## src/rtl/id_scan_fsm.sv

```systemverilog
// Identifier scanner: recognises letters-then-digits tokens in an ASCII char stream,
// tracking token length, overflow into an error state and a count of closed matches.
module id_scan_fsm #(
  parameter int unsigned MIN_DIGITS = 1,
  parameter int unsigned MAX_LEN    = 16,
  parameter int unsigned ALLOW_US   = 0,
  parameter int unsigned LEN_W      = 5,
  parameter int unsigned CNT_W      = 8
) (
  input  logic             clk,
  input  logic             reset,
  input  logic [7:0]       char,
  input  logic             char_valid,
  output logic             match,
  output logic             err,
  output logic [LEN_W-1:0] len,
  output logic [CNT_W-1:0] tok_cnt
);

  typedef enum logic [1:0] {
    IDLE  = 2'd0,
    ALPHA = 2'd1,
    DIGIT = 2'd2,
    ERR   = 2'd3
  } state_t;

  state_t             state, state_n;
  logic [LEN_W-1:0]   len_q, len_n;
  logic [3:0]         dcnt, dcnt_n;
  logic [CNT_W-1:0]   cnt_q, cnt_n;
  logic               is_l, is_d, at_max, run_ok;

  always_comb begin
    is_l = ((char >= 8'h41) && (char <= 8'h5A)) ||
           ((char >= 8'h61) && (char <= 8'h7A)) ||
           ((ALLOW_US != 0) && (char == 8'h5F));
    is_d = (char >= 8'h30) && (char <= 8'h39);
  end

  assign at_max = (len_q == LEN_W'(MAX_LEN));
  assign run_ok = (dcnt >= 4'(MIN_DIGITS));

  always_comb begin
    state_n = state;
    len_n   = len_q;
    dcnt_n  = dcnt;
    cnt_n   = cnt_q;
    if (char_valid) begin
      unique case (state)
        IDLE: begin
          dcnt_n = '0;
          if (is_l) begin
            state_n = ALPHA;
            len_n   = LEN_W'(1);
          end else begin
            len_n   = '0;
          end
        end
        ALPHA, DIGIT: begin
          // Overflow wins over the normal letter/digit transitions.
          if ((is_l || is_d) && at_max) begin
            state_n = ERR;
            dcnt_n  = '0;
          end else if (is_d) begin
            state_n = DIGIT;
            len_n   = len_q + LEN_W'(1);
            if (state == ALPHA) dcnt_n = 4'd1;
            else if (dcnt != 4'd15) dcnt_n = dcnt + 4'd1;
          end else if (is_l) begin
            state_n = ALPHA;
            len_n   = len_q + LEN_W'(1);
            dcnt_n  = '0;
          end else begin
            if ((state == DIGIT) && run_ok) cnt_n = cnt_q + CNT_W'(1);
            state_n = IDLE;
            len_n   = '0;
            dcnt_n  = '0;
          end
        end
        ERR: begin
          if (is_l || is_d) begin
            len_n   = LEN_W'(MAX_LEN);
          end else begin
            state_n = IDLE;
            len_n   = '0;
            dcnt_n  = '0;
          end
        end
        default: state_n = IDLE;
      endcase
    end
  end

  always_ff @(posedge clk) begin
    if (reset) begin
      state <= IDLE;
      len_q <= '0;
      dcnt  <= '0;
      cnt_q <= '0;
    end else begin
      state <= state_n;
      len_q <= len_n;
      dcnt  <= dcnt_n;
      cnt_q <= cnt_n;
    end
  end

  assign match   = (state == DIGIT) && run_ok;
  assign err     = (state == ERR);
  assign len     = len_q;
  assign tok_cnt = cnt_q;

endmodule

```

## config.mk

```make
export PLATFORM = asap7
export DESIGN_NAME = id_scan_fsm
export DESIGN_NICKNAME = d
export VERILOG_FILES = /design/src/rtl/id_scan_fsm.sv
export SDC_FILE = /design/constraint.sdc
export NUM_CORES = 1
export LEC_CHECK = 0
export BUFFER_PORTS_ARGS = -buffer_cell BUFx2_ASAP7_75t_R
export CORE_MARGIN = 3
export CORE_UTILIZATION = 59
export CORNER = TC
export CTS_BUF_LIST = BUFx16f_ASAP7_75t_R
export CTS_CLUSTER_DIAMETER = 25
export DETAILED_ROUTE_END_ITERATION = 10
export GPL_TIMING_DRIVEN = 0
export PLACE_DENSITY = 0.85
export SLEW_MARGIN = 10
export SYNTH_ARGS = -nofsm -noshare
export SYNTH_HDL_FRONTEND = slang
export SYNTH_SLANG_ARGS = --single-unit
```

## constraint.sdc

```tcl
# times in ps, capacitances in fF
create_clock -name clk -period 580 [get_ports clk]
set_clock_uncertainty 5 [all_clocks]
set_input_delay 58 -clock clk [delete_from_list [all_inputs] [get_ports clk]]
set_output_delay 58 -clock clk [all_outputs]
set_load 5 [all_outputs]
```

==> report_table.html <==
<table>
<tr><th>Metric</th><th>Value</th></tr>
<tr><th colspan="2">Synth</th></tr>
<tr><td>Area leader, netlist</td><td>DFFHQNx1</td></tr>
<tr><td>Sequential share of the synthesized area</td><td>0.326</td></tr>
<tr><td>Mapped Area</td><td>17.0 um2</td></tr>
<tr><td>Post-synthesis instance total</td><td>144</td></tr>
<tr><td>Total of warnings raised by yosys</td><td>1</td></tr>
<tr><td>Seq cells post-synth</td><td>19</td></tr>
<tr><td>Cell types with the largest area share after synthesis</td><td>DFFHQNx1, INVx1, AND3x1, NAND2x1, AO21x1</td></tr>
<tr><td>Most common library cells after synthesis</td><td>INVx1, DFFHQNx1, AND3x1, NAND2x1, AO21x1</td></tr>
<tr><td>Synthesized net count</td><td>155</td></tr>
<tr><td>Area share of the largest cell type after synthesis</td><td>0.326</td></tr>
<tr><td>Ys async rst share</td><td>0</td></tr>
<tr><td>Average cell area after synthesis</td><td>0.118 um2</td></tr>
<tr><td>Yosys cell types</td><td>31</td></tr>
<tr><td>Most numerous cell in the Yosys netlist</td><td>INVx1</td></tr>
<tr><td>Dominant register cell in the synthesized netlist</td><td>DFFHQNx1</td></tr>
<tr><th colspan="2">STA</th></tr>
<tr><td>Slew of the pin with the lowest slew margin</td><td>58.0 ps</td></tr>
<tr><td>Setup violators final</td><td>0</td></tr>
<tr><td>Hold Fails Final Rpt</td><td>0</td></tr>
<tr><td>Setup TNS after final layout</td><td>0 ps</td></tr>
<tr><td>Worst slew margin relative to its limit</td><td>0.819</td></tr>
<tr><td>Unrepaired setup endpoints after global routing</td><td>no</td></tr>
<tr><td>Total count of max-transition violations in the final report</td><td>0</td></tr>
<tr><td>Time the worst path needs with I/O delays and setup</td><td>288 ps</td></tr>
<tr><td>Max Clk Rate</td><td>3.47 GHz</td></tr>
<tr><td>Post-route setup slack</td><td>292 ps</td></tr>
<tr><td>Share of the cycle needed by the critical path after routing</td><td>0.497</td></tr>
<tr><th colspan="2">Cells and area</th></tr>
<tr><td>Ant diodes</td><td>0</td></tr>
<tr><td>Finished layout cell area</td><td>20.8 um2</td></tr>
<tr><td>Area growth syn-to-layout</td><td>22.4%</td></tr>
<tr><td>Layout Nets</td><td>184</td></tr>
<tr><td>Number of fill cells</td><td>135</td></tr>
<tr><td>Layout cell share with drive strength beyond 1</td><td>0.314</td></tr>
<tr><th colspan="2">Placed design</th></tr>
<tr><td>Placed instance area</td><td>19.8 um2</td></tr>
<tr><td>DP HPWL</td><td>313 um</td></tr>
<tr><td>Count of port buffers added during placement</td><td>24</td></tr>
<tr><td>RePlAce Congestion</td><td>0.490</td></tr>
<tr><td>Post-placement setup slack</td><td>269 ps</td></tr>
<tr><th colspan="2">Clock network</th></tr>
<tr><td>Post-cts gate resize count</td><td>0</td></tr>
<tr><td>Number of levels the H-tree was split into</td><td>1</td></tr>
<tr><td>Clock latency reported for the late side of the worst-skew pair</td><td>36 ps</td></tr>
<tr><td>Number of buffers inserted for hold repair after clock tree synthesis</td><td>0</td></tr>
<tr><td>Clk slew on worst S/H paths</td><td>10 ps</td></tr>
<tr><td>Number of buffers added for setup after CTS</td><td>0</td></tr>
<tr><td>Root Buffer Master</td><td>BUFx16f</td></tr>
<tr><td>Inserted Clock Buffers</td><td>3</td></tr>
<tr><td>Clock tree from TritonCTS</td><td>done</td></tr>
<tr><td>Max Root-Sink Buffers</td><td>2</td></tr>
<tr><td># clock sinks</td><td>19</td></tr>
<tr><th colspan="2">Route</th></tr>
<tr><td>Count of unresolved DRC violations after routing</td><td>0</td></tr>
<tr><td>Violation count after the first detailed-routing iteration</td><td>28</td></tr>
<tr><td>M2 Routed Length</td><td>131 um</td></tr>
<tr><td>Antenna Nets Post-Route</td><td>0</td></tr>
<tr><td>M3 wire len</td><td>181 um</td></tr>
<tr><td>Vias per cell</td><td>6.54</td></tr>
<tr><td>DRT Pass-1 Iters</td><td>3</td></tr>
<tr><td>Total Routed Length</td><td>375 um</td></tr>
<tr><td>Detailed-route wire length per cell</td><td>1.80 um</td></tr>
<tr><td>M4 WL post-DR</td><td>53 um</td></tr>
<tr><td>Vias after detailed routing</td><td>1360</td></tr>
<tr><th colspan="2">Critical path</th></tr>
<tr><td>Setup Crit Path Kind</td><td>reg -&gt; reg</td></tr>
<tr><td>Reg-to-reg endpoint</td><td>tok_cnt[7]</td></tr>
<tr><td>Highest fanout seen on the critical path</td><td>7</td></tr>
<tr><td>Crit path required time</td><td>607 ps</td></tr>
<tr><td>Crit path arrival time</td><td>315 ps</td></tr>
<tr><td>R2R depth</td><td>6</td></tr>
<tr><td>Reg-to-reg startpoint</td><td>dcnt[0]</td></tr>
<tr><td>Worst Setup Start Kind</td><td>register</td></tr>
<tr><td>Setup crit end kind</td><td>register</td></tr>
<tr><td>Internal reg-to-reg setup slack</td><td>292 ps</td></tr>
<tr><th colspan="2">Min path</th></tr>
<tr><td>Depth of the worst hold-timing path</td><td>2</td></tr>
<tr><td>Type of the worst min-delay path</td><td>in -&gt; reg</td></tr>
<tr><td>Terminating pin of the worst hold path</td><td>dcnt[3]</td></tr>
<tr><td>Launch instance of the worst min-delay path</td><td>reset</td></tr>
<tr><th colspan="2">Outcome</th></tr>
<tr><td>Status</td><td>finished, final reports clean</td></tr>
<tr><th colspan="2">Power</th></tr>
<tr><td>IR drop worst, VDD</td><td>3.19 mV</td></tr>
<tr><td>Pwr per Cell Area</td><td>4900 nW/um2</td></tr>
<tr><td>Leakage power figure</td><td>19.6 nW</td></tr>
<tr><th colspan="2">GRT</th></tr>
<tr><td>Vias in the first global route</td><td>1271</td></tr>
<tr><td>Total Routing Usage GR</td><td>0.0347</td></tr>
<tr><td>Global-route congestion overflow total</td><td>0</td></tr>
<tr><td>Largest net degree at the start of global routing</td><td>11</td></tr>
<tr><td>Wire length of the first global-routing pass</td><td>570 um</td></tr>
<tr><th colspan="2">Die</th></tr>
<tr><td>Starting utilization of the core area</td><td>0.661</td></tr>
<tr><td>Number of primary I/O pins</td><td>26</td></tr>
<tr><td>Num rows</td><td>18</td></tr>
<tr><td>Height of the die</td><td>11.4 um</td></tr>
<tr><td>Die Outline Area</td><td>129 um2</td></tr>
<tr><td>Die span in x</td><td>11.4 um</td></tr>
<tr><td>Floorplan Core Area</td><td>25.7 um2</td></tr>
<tr><th colspan="2">Run</th></tr>
<tr><td>Max-cap violations</td><td>0</td></tr>
</table>
-- routing by layer --
layer  track usage  vias up  share of wire
M7               0        -              0
M6               0        0              0
M5         0.00764        0          0.021
M4          0.0275       14           0.14
M3          0.0689       76           0.48
M2          0.0653      711           0.35
M1               -      559              -
-- flip-flops by register name (all words and copies together) (netlist names) --
signal   cells
dcnt         4
tok_cnt      8
len          5
state        2
-- logic make-up (layout without fill, tap and decap cells) --
family	Yosys count	count (layout)	share of synthesized area
buffers and inverters	30	58	0.0901
flip-flops	19	19	0.326
AND/OR/NAND/NOR	54	54	0.297
AO/OA/AOI/OAI	39	39	0.268
XOR/XNOR	2	2	0.0197
-- critical path, stage by stage (launching register included) --
cell	delay [ps]
DFFHQNx1	70
AND4x1	29
OR4x1	40
AO211x2	34
OR5x1	58
XNOR2x1	27
AND2x4	19
-- through the flow --
step           utilization  std cells  power [mW]  hold slack (ps)
2_1_floorplan            -        144      0.0489             53.3
3_3_place_gp         0.770        204      0.0514             56.1
3_5_place_dp         0.770        204      0.0516             56.5
4_1_cts              0.809        208       0.102             40.0
5_1_grt              0.809        208       0.104             40.4
6_report             0.809        208       0.102             39.7
-- placed cells by master, fill, tap and decap left out --
master    instances
OAI21x1           5
AND2x4            1
BUFx2            26
AND4x1            1
OR3x1             5
XOR2x2            1
OR4x1             5
AO32x1            3
INVx1            26
AO22x1            1
AOI221x1          1
NOR2x1            5
BUFx6f            1
BUFx16f           3
AO21x1           10
NAND2x1          11
AND5x1            2
OA21x2            3
BUFx3             1
AND2x2            3
DFFHQNx1         19
OR5x1             4
AND3x1           11
INVx2             1
OA211x2           5
AO21x2            2
AOI211x1          2
OAI22x1           1
OR2x2             6
AOI21x1           5
AO211x2           1
XNOR2x1           1
-- where the power goes --
part | total, mW | switching (mW) | internal, mW
clock network | 0.0509 | 0.0148 | 0.0361
registers | 0.0402 | 0.000331 | 0.0398
logic | 0.0107 | 0.00628 | 0.00445
-- worst max-delay path by stage --
stage          startpoint          to  slack, ps  cells after the start
2_1_floorplan     char[4]     dcnt[0]        301                      6
6_report          dcnt[0]  tok_cnt[7]        292                      6
4_1_cts           dcnt[0]  tok_cnt[7]        292                      6
5_1_grt           dcnt[0]  tok_cnt[7]        285                      6
3_3_place_gp      char[4]     dcnt[0]        268                      7
3_5_place_dp      char[4]     dcnt[0]        269                      7
-- layout make-up --
class	count	area, um2	share of cell area
Clock inverter	1	0.0437	0.00210
Clock buffer	3	0.962	0.0463
Buffer	4	0.379	0.0182
Tap cell	36	1.05	0.0505
Inverter	26	1.15	0.0554
Sequential cell	19	5.54	0.266
Multi-Input combinational cell	95	9.93	0.477
Timing Repair Buffer	24	1.75	0.0841
No activity file was read; power rests on OpenSTA's default activity.
